File: config.mk
export PLATFORM = asap7
export DESIGN_NAME = door_access_ctrl
export DESIGN_NICKNAME = d
export VERILOG_FILES = /design/src/rtl/door_access_ctrl.sv
export SDC_FILE = /design/constraint.sdc
export NUM_CORES = 1
export LEC_CHECK = 0
export CAP_MARGIN = 10
export CORE_MARGIN = 1.5
export CORE_UTILIZATION = 35
export CORNER = WC
export DETAILED_ROUTE_END_ITERATION = 16
export DONT_BUFFER_PORTS = 1
export GPL_TIMING_DRIVEN = 0
export PLACE_DENSITY_LB_ADDON = 0.1
export SYNTH_ARGS = -nofsm -noshare
export SYNTH_HDL_FRONTEND = slang
export SYNTH_SLANG_ARGS = --single-unit
File: constraint.sdc
# times in ps, capacitances in fF
create_clock -name clk -period 580 [get_ports clk]
set_clock_uncertainty 10 [all_clocks]
set_input_delay 87 -clock clk [delete_from_list [all_inputs] [get_ports clk]]
set_output_delay 87 -clock clk [all_outputs]
set_load 1 [all_outputs]
File: src/rtl/door_access_ctrl.sv
`default_nettype none
// ============================================================================
// Module   : door_access_ctrl
// Purpose  : Sequencing controller for the door security datapath. It collects
//            a four-digit BCD PIN from a switch-selected user and checks it
//            against a fixed code. A match raises the registered success
//            strobe for a fixed open window. Consecutive failures are counted,
//            and reaching the limit starts a lockout window.
// Ports    : clk          - system clock, rising edge
//            reset        - asynchronous active-high reset, clears all state
//            sw[9:0]      - user select, lowest set index wins (sw[0] = user 1)
//            digit[3:0]   - keyed BCD digit (values above 9 ignored)
//            digit_valid  - one-cycle strobe qualifying digit
//            enter        - one-cycle strobe submitting the entry
//            clear        - one-cycle strobe discarding the entry
//            success      - high only while the door is open
//            user_id[3:0] - latched user 1..10, 0 when none
//            locked       - high only during lockout
//            attempts[2:0]- consecutive failures so far
//            digit_count  - digits held in the entry buffer (0..4)
// Config   : DOOR_ENTRY_TIMEOUT_EN - when defined, an idle entry aborts after
//            TIMEOUT_CYCLES cycles and counts as a failed attempt.
// Revision : 1.0 - initial release
// ============================================================================
module door_access_ctrl #(
   parameter logic [15:0] PIN            = 16'h1234,
   parameter int unsigned MAX_TRIES      = 3,
   parameter int unsigned OPEN_CYCLES    = 50_000_000,
   parameter int unsigned LOCK_CYCLES    = 500_000_000,
   parameter int unsigned TIMEOUT_CYCLES = 250_000_000
) (
   input  logic       clk,
   input  logic       reset,
   input  logic [9:0] sw,
   input  logic [3:0] digit,
   input  logic       digit_valid,
   input  logic       enter,
   input  logic       clear,
   output logic       success,
   output logic [3:0] user_id,
   output logic       locked,
   output logic [2:0] attempts,
   output logic [2:0] digit_count
);

   // The shared window counter is sized for every window, timeout included,
   // so its width does not depend on whether the timeout feature is built.
   localparam int unsigned C_MAX_OL  = (OPEN_CYCLES > LOCK_CYCLES) ? OPEN_CYCLES : LOCK_CYCLES;
   localparam int unsigned C_CNT_MAX = (C_MAX_OL > TIMEOUT_CYCLES) ? C_MAX_OL : TIMEOUT_CYCLES;
   localparam int unsigned C_CW      = $clog2(C_CNT_MAX + 1);

   localparam logic [C_CW-1:0] C_OPEN_LOAD = C_CW'(OPEN_CYCLES - 1);
   localparam logic [C_CW-1:0] C_LOCK_LOAD = C_CW'(LOCK_CYCLES - 1);
`ifdef DOOR_ENTRY_TIMEOUT_EN
   localparam logic [C_CW-1:0] C_TO_LOAD   = C_CW'(TIMEOUT_CYCLES - 1);
`endif
   localparam logic [2:0]      C_MAX_TRIES = 3'(MAX_TRIES);

   typedef enum logic [2:0] {
      S_IDLE    = 3'd0,
      S_ENTRY   = 3'd1,
      S_CHECK   = 3'd2,
      S_OPEN    = 3'd3,
      S_LOCKOUT = 3'd4
   } state_t;

   state_t          state_q;
   logic [15:0]     pin_buf_q;
   logic [2:0]      digit_count_q;
   logic [3:0]      user_id_q;
   logic [2:0]      attempts_q;
   logic            success_q;
   logic            locked_q;
   logic [C_CW-1:0] cnt_q;

   logic [3:0]      w_user;
   logic            w_digit_ok;
   logic [2:0]      w_att_inc;
   logic            w_match;

   // Priority encoder: scanning downward lets the lowest set index win.
   always_comb begin
      w_user = 4'd0;
      for (int i = 9; i >= 0; i--) begin
         if (sw[i]) w_user = 4'(i + 1);
      end
   end

   assign w_digit_ok = digit_valid && (digit <= 4'd9);
   assign w_att_inc  = (attempts_q >= C_MAX_TRIES) ? attempts_q : attempts_q + 3'd1;
   assign w_match    = (digit_count_q == 3'd4) && (pin_buf_q == PIN);

   always_ff @(posedge clk or posedge reset) begin
      if (reset) begin
         state_q       <= S_IDLE;
         pin_buf_q     <= 16'h0000;
         digit_count_q <= 3'd0;
         user_id_q     <= 4'd0;
         attempts_q    <= 3'd0;
         success_q     <= 1'b0;
         locked_q      <= 1'b0;
         cnt_q         <= '0;
      end else begin
         case (state_q)
            S_IDLE: begin
               if (w_digit_ok && (w_user != 4'd0)) begin
                  user_id_q     <= w_user;
                  pin_buf_q     <= {pin_buf_q[11:0], digit};
                  digit_count_q <= 3'd1;
                  state_q       <= S_ENTRY;
`ifdef DOOR_ENTRY_TIMEOUT_EN
                  cnt_q         <= C_TO_LOAD;
`endif
               end
            end

            S_ENTRY: begin
               if (clear) begin
                  pin_buf_q     <= 16'h0000;
                  digit_count_q <= 3'd0;
                  user_id_q     <= 4'd0;
                  state_q       <= S_IDLE;
               end else if (enter) begin
                  state_q <= S_CHECK;
               end else if (w_digit_ok && (digit_count_q < 3'd4)) begin
                  pin_buf_q     <= {pin_buf_q[11:0], digit};
                  digit_count_q <= digit_count_q + 3'd1;
`ifdef DOOR_ENTRY_TIMEOUT_EN
                  cnt_q         <= C_TO_LOAD;
`endif
               end
`ifdef DOOR_ENTRY_TIMEOUT_EN
               // Idle entry expired: handled exactly like a failed check.
               else if (cnt_q == '0) begin
                  pin_buf_q     <= 16'h0000;
                  digit_count_q <= 3'd0;
                  user_id_q     <= 4'd0;
                  attempts_q    <= w_att_inc;
                  if (w_att_inc == C_MAX_TRIES) begin
                     locked_q <= 1'b1;
                     cnt_q    <= C_LOCK_LOAD;
                     state_q  <= S_LOCKOUT;
                  end else begin
                     state_q  <= S_IDLE;
                  end
               end else begin
                  cnt_q <= cnt_q - 1'b1;
               end
`endif
            end

            S_CHECK: begin
               // The entered code is not kept once it has been judged.
               pin_buf_q     <= 16'h0000;
               digit_count_q <= 3'd0;
               if (w_match) begin
                  attempts_q <= 3'd0;
                  success_q  <= 1'b1;
                  cnt_q      <= C_OPEN_LOAD;
                  state_q    <= S_OPEN;
               end else begin
                  user_id_q  <= 4'd0;
                  attempts_q <= w_att_inc;
                  if (w_att_inc == C_MAX_TRIES) begin
                     locked_q <= 1'b1;
                     cnt_q    <= C_LOCK_LOAD;
                     state_q  <= S_LOCKOUT;
                  end else begin
                     state_q  <= S_IDLE;
                  end
               end
            end

            // Counter is loaded with N-1 so the window lasts exactly N cycles.
            S_OPEN: begin
               if (cnt_q == '0) begin
                  success_q <= 1'b0;
                  user_id_q <= 4'd0;
                  state_q   <= S_IDLE;
               end else begin
                  cnt_q <= cnt_q - 1'b1;
               end
            end

            S_LOCKOUT: begin
               if (cnt_q == '0) begin
                  locked_q   <= 1'b0;
                  attempts_q <= 3'd0;
                  state_q    <= S_IDLE;
               end else begin
                  cnt_q <= cnt_q - 1'b1;
               end
            end

            default: state_q <= S_IDLE;
         endcase
      end
   end

   assign success     = success_q;
   assign user_id     = user_id_q;
   assign locked      = locked_q;
   assign attempts    = attempts_q;
   assign digit_count = digit_count_q;

endmodule
`default_nettype wire
File: asap7_excerpts/config.mk
# From asap7/config.mk (excerpt)
# A value set with ?= is a default, which the design's own settings replace.
export DONT_USE_CELLS          = *x1p*_ASAP7* *xp*_ASAP7*
export DONT_USE_CELLS          += SDF* ICG*
export IO_PLACER_H             ?= M4
export IO_PLACER_V             ?= M5
export MIN_ROUTING_LAYER       ?= M2
export MIN_CLK_ROUTING_LAYER   ?= M4
export MAX_ROUTING_LAYER       ?= M7
File: asap7_excerpts/tech.lef
# From asap7/lef/asap7_tech_1x_201209.lef (excerpt)
LAYER M1
  TYPE ROUTING ;
  DIRECTION VERTICAL ;
  PITCH 0.036 ;
  WIDTH 0.018 ;
END M1
LAYER M2
  TYPE ROUTING ;
  DIRECTION HORIZONTAL ;
  WIDTH 0.018 ;
  PITCH 0.045 0.036 ;
END M2
LAYER M3
  TYPE ROUTING ;
  DIRECTION VERTICAL ;
  PITCH 0.036 ;
  WIDTH 0.018 ;
END M3
LAYER M4
  TYPE ROUTING ;
  DIRECTION HORIZONTAL ;
  PITCH 0.048 ;
  WIDTH 0.024 ;
END M4
LAYER M5
  TYPE ROUTING ;
  DIRECTION VERTICAL ;
  PITCH 0.048 ;
  WIDTH 0.024 ;
END M5
LAYER M6
  TYPE ROUTING ;
  DIRECTION HORIZONTAL ;
  PITCH 0.064 ;
  WIDTH 0.032 ;
END M6
LAYER M7
  TYPE ROUTING ;
  DIRECTION VERTICAL ;
  PITCH 0.064 ;
  WIDTH 0.032 ;
  TYPE ROUTING ;
  DIRECTION VERTICAL ;
END M7
# From asap7/lef/asap7sc7p5t_28_R_1x_220121a.lef (excerpt)
SITE asap7sc7p5t
  CLASS CORE ;
  SIZE 0.054 BY 0.270 ;
END asap7sc7p5t
File: asap7_excerpts/setRC.tcl
# From asap7/setRC.tcl (excerpt)
# Resistance in kohm and capacitance in fF, per um of wire. Final timing uses extracted values instead.
set_layer_rc -layer M2 -resistance 4.62311E-02 -capacitance 1.84542E-01
set_layer_rc -layer M3 -resistance 3.63251E-02 -capacitance 1.53955E-01
set_layer_rc -layer M4 -resistance 2.03083E-02 -capacitance 1.89434E-01
set_layer_rc -layer M5 -resistance 1.93005E-02 -capacitance 1.71593E-01
set_layer_rc -layer M6 -resistance 1.18619E-02 -capacitance 1.76146E-01
set_layer_rc -layer M7 -resistance 1.25311E-02 -capacitance 1.47030E-01
set_wire_rc -signal -resistance 3.23151E-02 -capacitance 1.73323E-01
set_wire_rc -clock -resistance 5.13971E-02 -capacitance 1.44549E-01
File: asap7_excerpts/cells.lib
/* Parts of the Liberty data used for synthesis and timing (excerpt, values as in the source). It
   holds, for a selection of cell families, the type with the most instances after synthesis of the
   first run. Some cells of the worst setup path after synthesis of the first run are included. Some
   of that path's arcs have their delay table, with only the index points near the path's slews and
   loads. Where several tables fit an arc's edges, the slowest sets its delay; tables that set no
   delay on this path are left out. Units and nominal conditions, the same in each file, are given
   once. Other cells, attributes and tables are omitted. */
/* asap7/lib/NLDM/asap7sc7p5t_AO_RVT_SS_nldm_211120.lib.gz */
library (asap7sc7p5t_AO_RVT_SS_nldm_211120) {
  delay_model : table_lookup;
  capacitive_load_unit (1,ff);
  leakage_power_unit : "1pW";
  time_unit : "1ps";
  voltage_unit : "1V";
  input_threshold_pct_fall : 50;
  input_threshold_pct_rise : 50;
  nom_temperature : 100;
  nom_voltage : 0.63;
  output_threshold_pct_fall : 50;
  output_threshold_pct_rise : 50;
  slew_lower_threshold_pct_fall : 10;
  slew_lower_threshold_pct_rise : 10;
  slew_upper_threshold_pct_fall : 90;
  slew_upper_threshold_pct_rise : 90;
  operating_conditions (PVT_0P63V_100C) {
    process : 1;
    temperature : 100;
    voltage : 0.63;
  }
  lu_table_template (delay_template_7x7_x1) {
    variable_1 : input_net_transition;
    variable_2 : total_output_net_capacitance;
  }
  cell (AO32x1_ASAP7_75t_R) {
    area : 0.11664;
    pin (Y) {
      direction : output;
      function : "(A1 * A2 * A3) + (B1 * B2)";
      timing () {
        related_pin : "A2";
        timing_sense : positive_unate;
        timing_type : combinational;
        when : "(A1 * A3 * B1 * !B2)";
        cell_rise (delay_template_7x7_x1) {
          index_1 ("10, 20, 40");
          index_2 ("0.72, 1.44");
          values ( \
            "34.0297, 39.9348", \
            "36.5737, 42.472", \
            "41.4981, 47.4199" \
          );
        }
      }
    }
    pin (A1) {
      direction : input;
      capacitance : 0.466978;
    }
    pin (A2) {
      direction : input;
      capacitance : 0.382854;
    }
    pin (A3) {
      direction : input;
      capacitance : 0.431154;
    }
    pin (B1) {
      direction : input;
      capacitance : 0.415392;
    }
    pin (B2) {
      direction : input;
      capacitance : 0.373094;
    }
  }
}
/* asap7/lib/NLDM/asap7sc7p5t_INVBUF_RVT_SS_nldm_220122.lib.gz */
library (asap7sc7p5t_INVBUF_RVT_SS_nldm_211120) {
  lu_table_template (delay_template_7x7_x1) {
    variable_1 : input_net_transition;
    variable_2 : total_output_net_capacitance;
  }
  cell (BUFx2_ASAP7_75t_R) {
    area : 0.0729;
    pin (Y) {
      direction : output;
      function : "A";
      timing () {
        related_pin : "A";
        timing_sense : positive_unate;
        timing_type : combinational;
        cell_rise (delay_template_7x7_x1) {
          index_1 ("10, 20, 40");
          index_2 ("5.76, 11.52");
          values ( \
            "41.1868, 59.9505", \
            "44.8399, 63.53", \
            "51.6744, 70.2806" \
          );
        }
      }
    }
    pin (A) {
      direction : input;
      capacitance : 0.5065;
    }
  }
  cell (INVx1_ASAP7_75t_R) {
    area : 0.04374;
    leakage_power () {
      value : 707.158;
    }
    pin (Y) {
      direction : output;
      function : "!A";
    }
    pin (A) {
      direction : input;
      capacitance : 0.578766;
    }
  }
  cell (INVx2_ASAP7_75t_R) {
    area : 0.05832;
    pin (Y) {
      direction : output;
      function : "!A";
      timing () {
        related_pin : "A";
        timing_sense : negative_unate;
        timing_type : combinational;
        cell_rise (delay_template_7x7_x1) {
          index_1 ("40, 80");
          index_2 ("1.44, 2.88");
          values ( \
            "19.1038, 26.0429", \
            "25.2373, 34.8508" \
          );
        }
      }
    }
    pin (A) {
      direction : input;
      capacitance : 1.10936;
    }
  }
}
/* asap7/lib/NLDM/asap7sc7p5t_OA_RVT_SS_nldm_211120.lib.gz */
library (asap7sc7p5t_OA_RVT_SS_nldm_211120) {
  lu_table_template (delay_template_7x7_x1) {
    variable_1 : input_net_transition;
    variable_2 : total_output_net_capacitance;
  }
  cell (OA21x2_ASAP7_75t_R) {
    area : 0.10206;
    pin (Y) {
      direction : output;
      function : "(A1 * B) + (A2 * B)";
      timing () {
        related_pin : "A1";
        timing_sense : positive_unate;
        timing_type : combinational;
        cell_rise (delay_template_7x7_x1) {
          index_1 ("40, 80");
          index_2 ("1.44, 2.88, 5.76");
          values ( \
            "41.7221, 47.4843, 57.5448", \
            "52.1148, 57.9889, 68.2096" \
          );
        }
      }
    }
    pin (A1) {
      direction : input;
      capacitance : 0.513005;
    }
    pin (A2) {
      direction : input;
      capacitance : 0.542924;
    }
    pin (B) {
      direction : input;
      capacitance : 0.531608;
    }
  }
}
/* asap7/lib/NLDM/asap7sc7p5t_SEQ_RVT_SS_nldm_220123.lib */
library (asap7sc7p5t_SEQ_RVT_SS_nldm_220123) {
  lu_table_template (delay_template_7x7) {
    variable_1 : input_net_transition;
    variable_2 : total_output_net_capacitance;
  }
  cell (DFFASRHQNx1_ASAP7_75t_R) {
    area : 0.37908;
    leakage_power () {
      value : 4004.39;
    }
    pin (QN) {
      direction : output;
      function : "IQN";
      timing () {
        related_pin : "CLK";
        timing_sense : non_unate;
        timing_type : rising_edge;
        cell_fall (delay_template_7x7) {
          index_1 ("5, 10");
          index_2 ("1.44, 2.88");
          values ( \
            "89.6984, 103.894", \
            "91.5516, 105.75" \
          );
        }
      }
    }
    pin (CLK) {
      direction : input;
      capacitance : 0.433982;
    }
    pin (D) {
      direction : input;
      capacitance : 0.527811;
    }
    pin (RESETN) {
      direction : input;
      capacitance : 0.704025;
    }
    pin (SETN) {
      direction : input;
      capacitance : 1.02641;
    }
    ff (IQN,IQNN) {
      clear : "!SETN";
      clocked_on : "CLK";
      next_state : "!D";
      preset : "!RESETN";
    }
  }
}
/* asap7/lib/NLDM/asap7sc7p5t_SIMPLE_RVT_SS_nldm_211120.lib.gz */
library (asap7sc7p5t_SIMPLE_RVT_SS_nldm_211120) {
  lu_table_template (delay_template_7x7_x1) {
    variable_1 : input_net_transition;
    variable_2 : total_output_net_capacitance;
  }
  cell (AND4x1_ASAP7_75t_R) {
    area : 0.10206;
    leakage_power () {
      value : 1383.4;
    }
    pin (Y) {
      direction : output;
      function : "(A * B * C * D)";
    }
    pin (A) {
      direction : input;
      capacitance : 0.553061;
    }
    pin (B) {
      direction : input;
      capacitance : 0.510941;
    }
    pin (C) {
      direction : input;
      capacitance : 0.507309;
    }
    pin (D) {
      direction : input;
      capacitance : 0.526481;
    }
  }
  cell (AND5x1_ASAP7_75t_R) {
    area : 0.11664;
    pin (Y) {
      direction : output;
      function : "(A * B * C * D * E)";
      timing () {
        related_pin : "E";
        timing_sense : positive_unate;
        timing_type : combinational;
        cell_rise (delay_template_7x7_x1) {
          index_1 ("20, 40");
          index_2 ("5.76, 11.52");
          values ( \
            "94.8604, 132.645", \
            "98.1136, 135.908" \
          );
        }
      }
    }
    pin (A) {
      direction : input;
      capacitance : 0.481024;
    }
    pin (B) {
      direction : input;
      capacitance : 0.433086;
    }
    pin (C) {
      direction : input;
      capacitance : 0.431762;
    }
    pin (D) {
      direction : input;
      capacitance : 0.431474;
    }
    pin (E) {
      direction : input;
      capacitance : 0.469494;
    }
  }
  cell (OR2x2_ASAP7_75t_R) {
    area : 0.08748;
    pin (Y) {
      direction : output;
      function : "(A) + (B)";
      timing () {
        related_pin : "B";
        timing_sense : positive_unate;
        timing_type : combinational;
        cell_rise (delay_template_7x7_x1) {
          index_1 ("40, 80, 160");
          index_2 ("1.44, 2.88");
          values ( \
            "37.8395, 43.1584", \
            "48.3695, 53.9155", \
            "63.1556, 69.0003" \
          );
        }
      }
    }
    pin (A) {
      direction : input;
      capacitance : 0.473034;
    }
    pin (B) {
      direction : input;
      capacitance : 0.486821;
    }
  }
}
**The excerpt's cells in the synthesized netlist of the first run**

Instances and area:

| library cell | count | area of all instances (sq um) |
|---|---|---|
| DFFASRHQNx1 | 60 | 22.745 |
| INVx1 | 50 | 2.187 |
| AND4x1 | 29 | 2.960 |
| OA21x2 | 22 | 2.245 |
| BUFx2 | 20 | 1.458 |
| AND5x1 | 7 | 0.816 |
| AO32x1 | 6 | 0.700 |
| OR2x2 | 5 | 0.437 |
| INVx2 | 1 | 0.058 |
| other types (25) | 220 | 23.576 |
| total | 420 | 57.183 |

**Cell delays on the worst setup path before layout of the first run**

OpenSTA, ideal clock, no wires.

- Path type: flip-flop to flip-flop
- Launch clock arrival: 0.0 ps

Arcs:

| library cell | pins | edge in and out | input transition (ps) | fanout | load capacitance (fF) | cell delay (ps) | arrival at the output (ps) |
|---|---|---|---|---|---|---|---|
| DFFASRHQNx1 | CLK to QN | rise to fall | 0.0 | 3 | 2.65 | 99.7 | 99.7 |
| INVx2 | A to Y | fall to rise | 57.6 | 4 | 2.44 | 27.4 | 127.2 |
| AND4x1 | C to Y | rise to rise | 32.6 | 2 | 1.00 | 50.9 | 178.1 |
| AND5x1 | E to Y | rise to rise | 27.6 | 3 | 1.95 | 71.1 | 249.2 |
| OA21x2 | A1 to Y | rise to rise | 42.3 | 1 | 0.51 | 38.6 | 287.8 |
| BUFx2 | A to Y | rise to rise | 13.4 | 10 | 6.93 | 46.2 | 334.0 |
| OR2x2 | B to Y | rise to rise | 54.5 | 1 | 0.59 | 38.4 | 372.4 |
| BUFx3 | A to Y | rise to rise | 12.9 | 8 | 5.19 | 33.6 | 406.0 |
| AO32x1 | A2 to Y | rise to rise | 30.7 | 1 | 0.59 | 38.1 | 444.2 |
| BUFx3 | A to Y | rise to rise | 20.0 | 1 | 0.53 | 24.8 | 468.9 |

- Arrival: 468.9 ps
- Data required time: 537.0 ps
- Path slack: 68.1 ps

==> impl_metrics.ini, run 1 <==
[clock_network]
clockBufferDepth = 2
htreeDepth = 3
cts_buffers = 9
cts.clk_slew.worst_paths_ps = 33
tritoncts = built
insertion_delay_ps = 92
cts_sinks = 60
root_buffer = BUFx4

[power_and_ir_drop]
p_per_area_nw_per_um2 = 8540
ir_drop_mv = 1.96
p_leak_nw = 641

[worst_setup_path]
rr_endpoint = user_id[2]
arrival_ps = 614
worstPathRequired_ps = 631
path_cells = AND3x1 > AND4x1 > AND4x2 > NOR2x2 > BUFx3 > OR5x1 > OAI21x1
reg2reg_depth = 7
crit_family = simple AND/OR/NAND/NOR gates
crit_slowest_cell = DFFASRHQNx1
end_kind = flip-flop
criticalPathCategory = flip-flop to flip-flop
max_stage_delay_ps = 117
crit_path_start_kind = flip-flop
cp_max_fo = 10
path_buf_inv = 1
r2r-start = cnt_q[10]
r2r_slack_ps = 17

[sta]
rsz0062_at_grt = false
clock.fmax_ghz = 1.78
setup_tns_ps = 0
slew_viol_final = 0
tightest_slew_ps = 164
setup_ws_ps = 17.2
finalCriticalPeriod_ps = 563
setup_viol = 0
hold_viol_final = 0
finalCritPeriodShare = 0.970
relSlewSlack = 0.487

[status]
status = finished, final reports clean

[flow_run]
cap_violations = 0

[die]
initial_core_util = 0.361
dieArea_um2 = 249
die_x_um = 15.8
dieHeight_um = 15.8
coreArea_um2 = 158
num_rows = 46
ios = 31

[global_route]
first_global_vias = 3889
grt_max_degree = 27
grt_first_pass_wirelength_um = 2080
track_usage = 0.0665
grt-ovfl-total = 0

[route]
wl_per_cell_um = 2.24
ant_nets = 0
vias_per_cell = 7.25
m3_length_um = 646
wl_m4_um = 106
vias = 4312
m2Wirelength_um = 547
drt_first_pass_iters = 3
drc = 0
drtIter0Drc = 78
wl_um = 1340

[layout]
num_antenna_cells = 0
syn_to_final_growth_pct = 14.7
final_nets = 517
drive_gt1_frac = 0.256
fill_cells = 834
layout_common_cells = DFFASRHQNx1, TIEHIx1, INVx1

[synth]
ys_types = 34
syn_area_per_cell_um2 = 0.136
synth_warnings = 1
netlist_area_um2 = 57.2
seq_area_frac_synth = 0.398
synth-seq-cells = 60
synthCells = 420

[hold_path]
min_path_type = input port to flip-flop
min-delay-start = sw[0]
holdPathStages = 3
whs_endpoint = user_id[1]

[placement]
post-dp-hpwl_um = 963
place_congestion = 0.532
io_buffers = 0
dp_slack_ps = 18.2
## registers in the layout (all words and copies together) (netlist names)
| register | flops |
|---|---|
| attempts | 3 |
| pin_buf_q | 16 |
| success | 1 |
| user_id | 4 |
| state_q | 3 |
| cnt_q | 29 |
| locked | 1 |
| digit_count | 3 |
## what timing repair did
item,4_1_cts,5_1_grt
setup buffers,0,1
hold buffers,1,5
hold endpoints to repair,18,19
setup endpoints to repair,0,3
gates resized for setup,0,0
## cell families after synthesis
logic type	after synthesis	share of synthesized area
and+or+nand+nor	146	0.250
AOI/OAI and AO/OA	131	0.268
buffers and inverters	80	0.0785
DFF	60	0.398
xor gates and xnor gates	2	0.00561
other	1	0.000765
## tightest hold or removal path, delay by kind of cell
family / cells / cell delay, ps
and+or+nand+nor: 2 / 40
AOI/OAI and AO/OA: 1 / 12
## area by class of cell
type,count,area (um2),area share
buffer,28,2.17,0.0331
clock buffer,15,1.98,0.0302
clock inverter,1,0.0875,0.00133
inverter,51,2.27,0.0347
multi-input combinational,279,29.9,0.456
sequential,60,22.7,0.347
tap,92,2.68,0.0409
tie,60,2.62,0.0400
timing repair buffer,9,1.09,0.0167
## power by group
group / switching [mW] / internal [mW]
Clock: 0.0360 / 0.0507
Combinational: 0.161 / 0.135
Sequential: 0.0352 / 0.142
## cells in the mapped netlist
| library cell | instances | area [um2] |
|---|---|---|
| DFFASRHQNx1 | 60 | 22.7 |
| INVx1 | 50 | 2.19 |
| AND4x1 | 29 | 2.96 |
| AND3x1 | 23 | 2.01 |
| OA21x2 | 22 | 2.25 |
| AO21x1 | 21 | 1.84 |
| AOI21x1 | 21 | 2.45 |
| BUFx2 | 20 | 1.46 |
| OR3x1 | 19 | 1.66 |
| AND2x2 | 17 | 1.49 |
| OA211x2 | 16 | 1.87 |
| NOR2x1 | 15 | 1.31 |
| OAI21x1 | 14 | 1.63 |
| NAND2x1 | 13 | 1.14 |
| OAI22x1 | 13 | 1.90 |
| BUFx3 | 9 | 0.787 |
| OA22x2 | 8 | 1.17 |
| OR4x1 | 8 | 0.816 |
| AND5x1 | 7 | 0.816 |
| AO32x1 | 6 | 0.700 |
| OR2x2 | 5 | 0.437 |
| AOI22x1 | 4 | 0.583 |
| NAND3x1 | 4 | 0.642 |
| AO221x1 | 3 | 0.437 |
| AO22x1 | 2 | 0.262 |
| NOR3x1 | 2 | 0.321 |
| XOR2x2 | 2 | 0.321 |
| AND4x2 | 1 | 0.117 |
| AND5x2 | 1 | 0.292 |
| INVx2 | 1 | 0.0583 |
| NOR2x2 | 1 | 0.146 |
| OA221x2 | 1 | 0.233 |
| OR5x1 | 1 | 0.117 |
| TIEHIx1 | 1 | 0.0437 |
## metrics by stage
step	hold slack (ps)	area (um2)	std cells	power [mW]	utilization
after floorplan	67.2	59.8	479	0.434	-
after global placement	71.2	62.4	571	0.474	0.395
after detailed placement	70.1	63.1	573	0.476	0.398
after CTS	0.274	65.2	590	0.563	0.412
after global routing	6.21	65.6	595	0.584	0.414
final	10.3	65.6	595	0.560	0.414
## how the worst max path moves through the flow
stage / from / endpoint / slack [ps] / depth (start not counted)
floorplan: digit_count[2] / cnt_q[15] / 68 / 9
global placement: digit_count[2] / cnt_q[15] / 18 / 9
detailed placement: digit_count[2] / cnt_q[15] / 18 / 9
CTS: digit_count[2] / cnt_q[15] / 8 / 9
global route: cnt_q[10] / user_id[2] / 1 / 7
finish: cnt_q[10] / user_id[2] / 17 / 7
## routing by layer
layer | track usage | share of wire | vias up
M5 | 0.0208 | 0.026 | 0
M1 | - | - | 1623
M6 | 0 | 0 | 0
M3 | 0.131 | 0.48 | 186
M7 | 0 | 0 | -
M2 | 0.149 | 0.41 | 2476
M4 | 0.0238 | 0.079 | 27
Note: power is estimated with default switching activity, not from simulation.
==> run 2: changes to the inputs <==
--- a/config.mk
+++ b/config.mk
@@ -13,6 +13,7 @@
 export DONT_BUFFER_PORTS = 1
 export GPL_TIMING_DRIVEN = 0
 export PLACE_DENSITY_LB_ADDON = 0.1
+export REMOVE_ABC_BUFFERS = 1
 export SYNTH_ARGS = -nofsm -noshare
 export SYNTH_HDL_FRONTEND = slang
 export SYNTH_SLANG_ARGS = --single-unit
==> run 2 against run 1 <==
Combinational power is 4% lower. Critical path type unchanged. Worst hold slack got worse by 1.6 ps. First-iteration DRC count grew 51%. Final cell count down 1.5%. Maximum frequency shrank 0.29%.
==> impl_metrics.ini, run 2 (same netlist as run 1, synthesis figures left out) <==
[worst_setup_path]
reg2reg_depth = 7
end_kind = flip-flop
r2r_slack_ps = 16
cp_max_fo = 8
rr_endpoint = cnt_q[14]
arrival_ps = 618
criticalPathCategory = flip-flop to flip-flop
r2r-start = cnt_q[3]
worstPathRequired_ps = 634
crit_path_start_kind = flip-flop

[sta]
setup_viol = 0
finalCriticalPeriod_ps = 564
setup_ws_ps = 15.5
finalCritPeriodShare = 0.973
clock.fmax_ghz = 1.77
slew_viol_final = 0
hold_viol_final = 0
rsz0062_at_grt = false
tightest_slew_ps = 177
whs_ps = 8.68
relSlewSlack = 0.447
setup_tns_ps = 0

[layout]
final_nets = 508
fill_cells = 818
largest_register_ffs = 29
regMostFlops = cnt_q
layout_common_cells = DFFASRHQNx1, TIEHIx1, INVx1
stdcell_count = 586
drive_gt1_frac = 0.249
syn_to_final_growth_pct = 13.5
num_antenna_cells = 0

[route]
vias = 4364
wl_m4_um = 121
m3_length_um = 675
drt_first_pass_iters = 4
wl_per_cell_um = 2.32
drc = 0
m2Wirelength_um = 539
wl_um = 1360
ant_nets = 0
drtIter0Drc = 118
vias_per_cell = 7.45

[placement]
dp_slack_ps = -211
io_buffers = 0
dp_cells = 544
place_congestion = 0.539
post-dp-hpwl_um = 880

[hold_path]
min_path_type = input port to flip-flop
holdPathStages = 2
min-delay-start = digit[2]
whs_endpoint = pin_buf_q[2]

[power_and_ir_drop]
p_total_uw = 540
p_leak_nw = 633
p_per_area_nw_per_um2 = 8320
ir_drop_mv = 1.84

[global_route]
grt_first_pass_wirelength_um = 2110
first_global_vias = 4000
track_usage = 0.0677
grt-ovfl-total = 0
grt_max_degree = 26

[die]
num_rows = 46
initial_core_util = 0.361
dieHeight_um = 15.8
ios = 31
dieArea_um2 = 249
die_x_um = 15.8
coreArea_um2 = 158

[clock_network]
cts_buffers = 9
tritoncts = built
insertion_delay_ps = 93
clockBufferDepth = 2
htreeDepth = 3
cts_sinks = 60
root_buffer = BUFx4
cts.clk_slew.worst_paths_ps = 33

[flow_run]
cap_violations = 0

[status]
status = finished, final reports clean
==> run 2: changes by cell type in the layout (fill, tap and decap cells not counted), sizes merged <==
cell and delta:
BUF -17, INV +4, NOR2 +3, OA21 +1
==> run 2: worst max path at each step <==
stage | from | endpoint | cells past startpoint | slack (ps)
after floorplan | cnt_q[3] | cnt_q[16] | 6 | -85
after global placement | cnt_q[0] | cnt_q[16] | 6 | -209
after detailed placement | cnt_q[0] | cnt_q[16] | 6 | -211
after CTS | cnt_q[10] | cnt_q[22] | 7 | 4
after global routing | cnt_q[18] | cnt_q[22] | 7 | 2
final | cnt_q[3] | cnt_q[14] | 7 | 16
==> run 2: final cells by class <==
cell class | instances | area, um2 | share of cell area
timing repair buffer | 24 | 2.29 | 0.0353
multi-input combinational | 283 | 30.6 | 0.471
tap | 92 | 2.68 | 0.0413
sequential | 60 | 22.7 | 0.350
clock buffer | 11 | 1.30 | 0.0200
tie | 60 | 2.62 | 0.0404
inverter | 51 | 2.27 | 0.0350
clock inverter | 5 | 0.408 | 0.00629
==> run 2: metrics by stage <==
step	area, um2	util
2_1_floorplan	57.5	-
3_3_place_gp	60.2	0.380
3_5_place_dp	60.8	0.384
4_1_cts	64.2	0.405
5_1_grt	64.9	0.410
6_report	64.9	0.410
==> run 2: layer usage <==
metal | share of wire | track usage | up-vias
M1 | - | - | 1610
M6 | 0 | 0 | 0
M5 | 0.019 | 0.0197 | 0
M3 | 0.50 | 0.138 | 222
M7 | 0 | 0 | -
M2 | 0.40 | 0.147 | 2498
M4 | 0.089 | 0.0249 | 34
==> run 2: power by group <==
| group | switching, mW | internal [mW] |
|---|---|---|
| registers | 0.0400 | 0.142 |
| logic | 0.157 | 0.127 |
| clock network | 0.0388 | 0.0351 |
| total | 0.236 | 0.303 |
==> run 2: critical path, stage by stage (launching register included) <==
cell	delay, ps
DFFASRHQNx1	113
AND5x2	84
AND4x2	64
AND4x2	84
BUFx3	53
OR2x2	55
OR3x1	35
OA21x2	32
==> run 2: what timing repair did <==
action / CTS / global route
gates cloned: 4 / 0
pin swaps: 3 / 2
hold buffers: 3 / 2
setup endpoints to repair: 58 / 17
resized for setup: 6 / 1
setup buffers: 9 / 8
endpoints found under the hold margin: 16 / 2
==> run 3: changes to the inputs <==
--- a/config.mk
+++ b/config.mk
@@ -7,11 +7,12 @@
 export LEC_CHECK = 0
 export CAP_MARGIN = 10
 export CORE_MARGIN = 1.5
-export CORE_UTILIZATION = 35
+export CORE_UTILIZATION = 59
 export CORNER = WC
 export DETAILED_ROUTE_END_ITERATION = 16
 export DONT_BUFFER_PORTS = 1
 export GPL_TIMING_DRIVEN = 0
+export HOLD_SLACK_MARGIN = 6.0
 export PLACE_DENSITY_LB_ADDON = 0.1
 export REMOVE_ABC_BUFFERS = 1
 export SYNTH_ARGS = -nofsm -noshare
==> constraint.sdc (replaced) <==
# times in ps, capacitances in fF
create_clock -name clk -period 540 [get_ports clk]
set_clock_uncertainty 10 [all_clocks]
set_input_delay 81 -clock clk [delete_from_list [all_inputs] [get_ports clk]]
set_output_delay 81 -clock clk [all_outputs]
set_load 1 [all_outputs]
==> run 3 against run 2 <==
Cell area up 0.67%. Critical path type unchanged. Critical path depth decreased by 1. Routed wire length down 11%. Maximum frequency is 5.9% higher. Die area fell by 34%. Largest power group unchanged. Sequential share of layout area shrank 0.23 points.
==> impl_metrics.ini, run 3 (same netlist as run 1, synthesis figures left out) <==
[route]
drc = 0
drt_first_pass_iters = 3
drtIter0Drc = 125
wl_um = 1210
wl_per_cell_um = 2.09
ant_nets = 0
vias = 4404
vias_per_cell = 7.63

[worst_setup_path]
crit_slowest_cell = DFFASRHQNx1
path_buf_inv = 0
cp_max_fo = 11
criticalPathCategory = flip-flop to flip-flop
arrival_ps = 594
path_common_cell = NOR2x2
crit_family = simple AND/OR/NAND/NOR gates
end_kind = flip-flop
crit_path_start_kind = flip-flop
worstPathRequired_ps = 600
path_cells = AND4x1 > AND3x1 > AND4x2 > NOR2x2 > NOR2x2 > OA22x2
max_stage_delay_ps = 110

[hold_path]
min_path_type = input port to flip-flop

[clock_network]
root_buffer = BUFx2
htreeDepth = 3
cts_sinks = 60
cts_buffers = 9
cts.clk_slew.worst_paths_ps = 52
tritoncts = built
insertion_delay_ps = 97
clockBufferDepth = 2

[die]
num_rows = 36
dieArea_um2 = 165
ios = 31
coreArea_um2 = 95.5
die_x_um = 12.8
initial_core_util = 0.599
dieHeight_um = 12.8

[sta]
hold_viol_final = 0
slew_viol_final = 0
setup_viol = 0
relSlewSlack = 0.473
clock.fmax_ghz = 1.88
finalCritPeriodShare = 0.987
finalCriticalPeriod_ps = 533
whs_ps = 14.1
rsz0062_at_grt = false
setup_tns_ps = 0
tightest_slew_ps = 169

[power_and_ir_drop]
ir_drop_mv = 3.15
p_per_area_nw_per_um2 = 8980
p_leak_nw = 651
p_total_uw = 587

[layout]
regMostFlops = cnt_q
final_nets = 519
fin_util = 0.684
drive_gt1_frac = 0.269
syn_to_final_growth_pct = 14.3
stdcell_count = 577
largest_register_ffs = 29
fill_cells = 519
layout_common_cells = DFFASRHQNx1, TIEHIx1, INVx1
num_antenna_cells = 0

[global_route]
first_global_vias = 4009
grt-ovfl-total = 0
track_usage = 0.0890
grt_first_pass_wirelength_um = 1920
grt_max_degree = 31

[placement]
place_congestion = 0.551
dp_cells = 524
io_buffers = 0
post-dp-hpwl_um = 792

[flow_run]
cap_violations = 0

[status]
status = finished, final reports clean
[run 3: changes by cell type in the layout (fill, tap and decap cells not counted), moves of 2 or more]
cell    change
BUFx2      +19
BUFx10      +2
BUFx4       -9
INVx3       -2
INVx5       +2
INVx4       -2
NOR2x1      -2
[run 3: metal layers]
layer	wire length, um	share of wire	track usage
M2	399	0.33	0.189
M3	635	0.53	0.191
M4	147	0.12	0.0306
M5	25	0.021	0.0213
M6	0	0	0
M7	0	0	0
[run 3: final timing paths]
kind	start	endpoint	slack [ps]	cells past startpoint
hold / removal	digit[1]	pin_buf_q[1]	14	3
setup reg to reg	cnt_q[21]	cnt_q[16]	7	6
setup / recovery	cnt_q[21]	cnt_q[16]	7	6
max in group asynchronous	reset	pin_buf_q[0]	414	5
min in group asynchronous	reset	cnt_q[27]	20	4
hold reg to reg	cnt_q[17]	cnt_q[17]	71	1
[run 3: area by class of cell]
type	instances	area [um2]	share of cell area
clock inverter	3	0.292	0.00446
tie	60	2.62	0.0402
clock buffer	13	1.44	0.0221
timing repair buffer	36	3.31	0.0506
sequential	60	22.7	0.348
multi-input combinational	282	30.6	0.468
inverter	51	2.27	0.0348
tap	72	2.10	0.0321
[run 3: worst register-to-register path, stage delays in order, from the launching register on]
cell         delay [ps]
DFFASRHQNx1         110
AND4x1               61
AND3x1               66
AND4x2               88
NOR2x2               60
NOR2x2               65
OA22x2               50
[run 3: what timing repair did]
action                                 4_1_cts  5_1_grt
gates cloned                                 3        0
pin swaps                                    5        1
setup buffers                               19        7
hold buffers                                 8        0
setup endpoints to repair                   58       43
endpoints found under the hold margin       65        0
gates resized for setup                      7        2
[run 3: report_power, final]
group	leakage, nW	internal, mW	switching, mW	total (mW)
clock network	29.5	0.0389	0.0413	0.0802
registers	149	0.152	0.0364	0.188
logic	473	0.144	0.174	0.319
[run 3: metrics by stage]
| step | instance area (um2) | setup WS (ps) |
|---|---|---|
| after CTS | 64.8 | 0.0268 |
| after detailed placement | 60.3 | -230 |
| after global placement | 59.6 | -227 |
| after global routing | 65.3 | 2.58 |
| after floorplan | 57.5 | -125 |
| final | 65.3 | 6.88 |
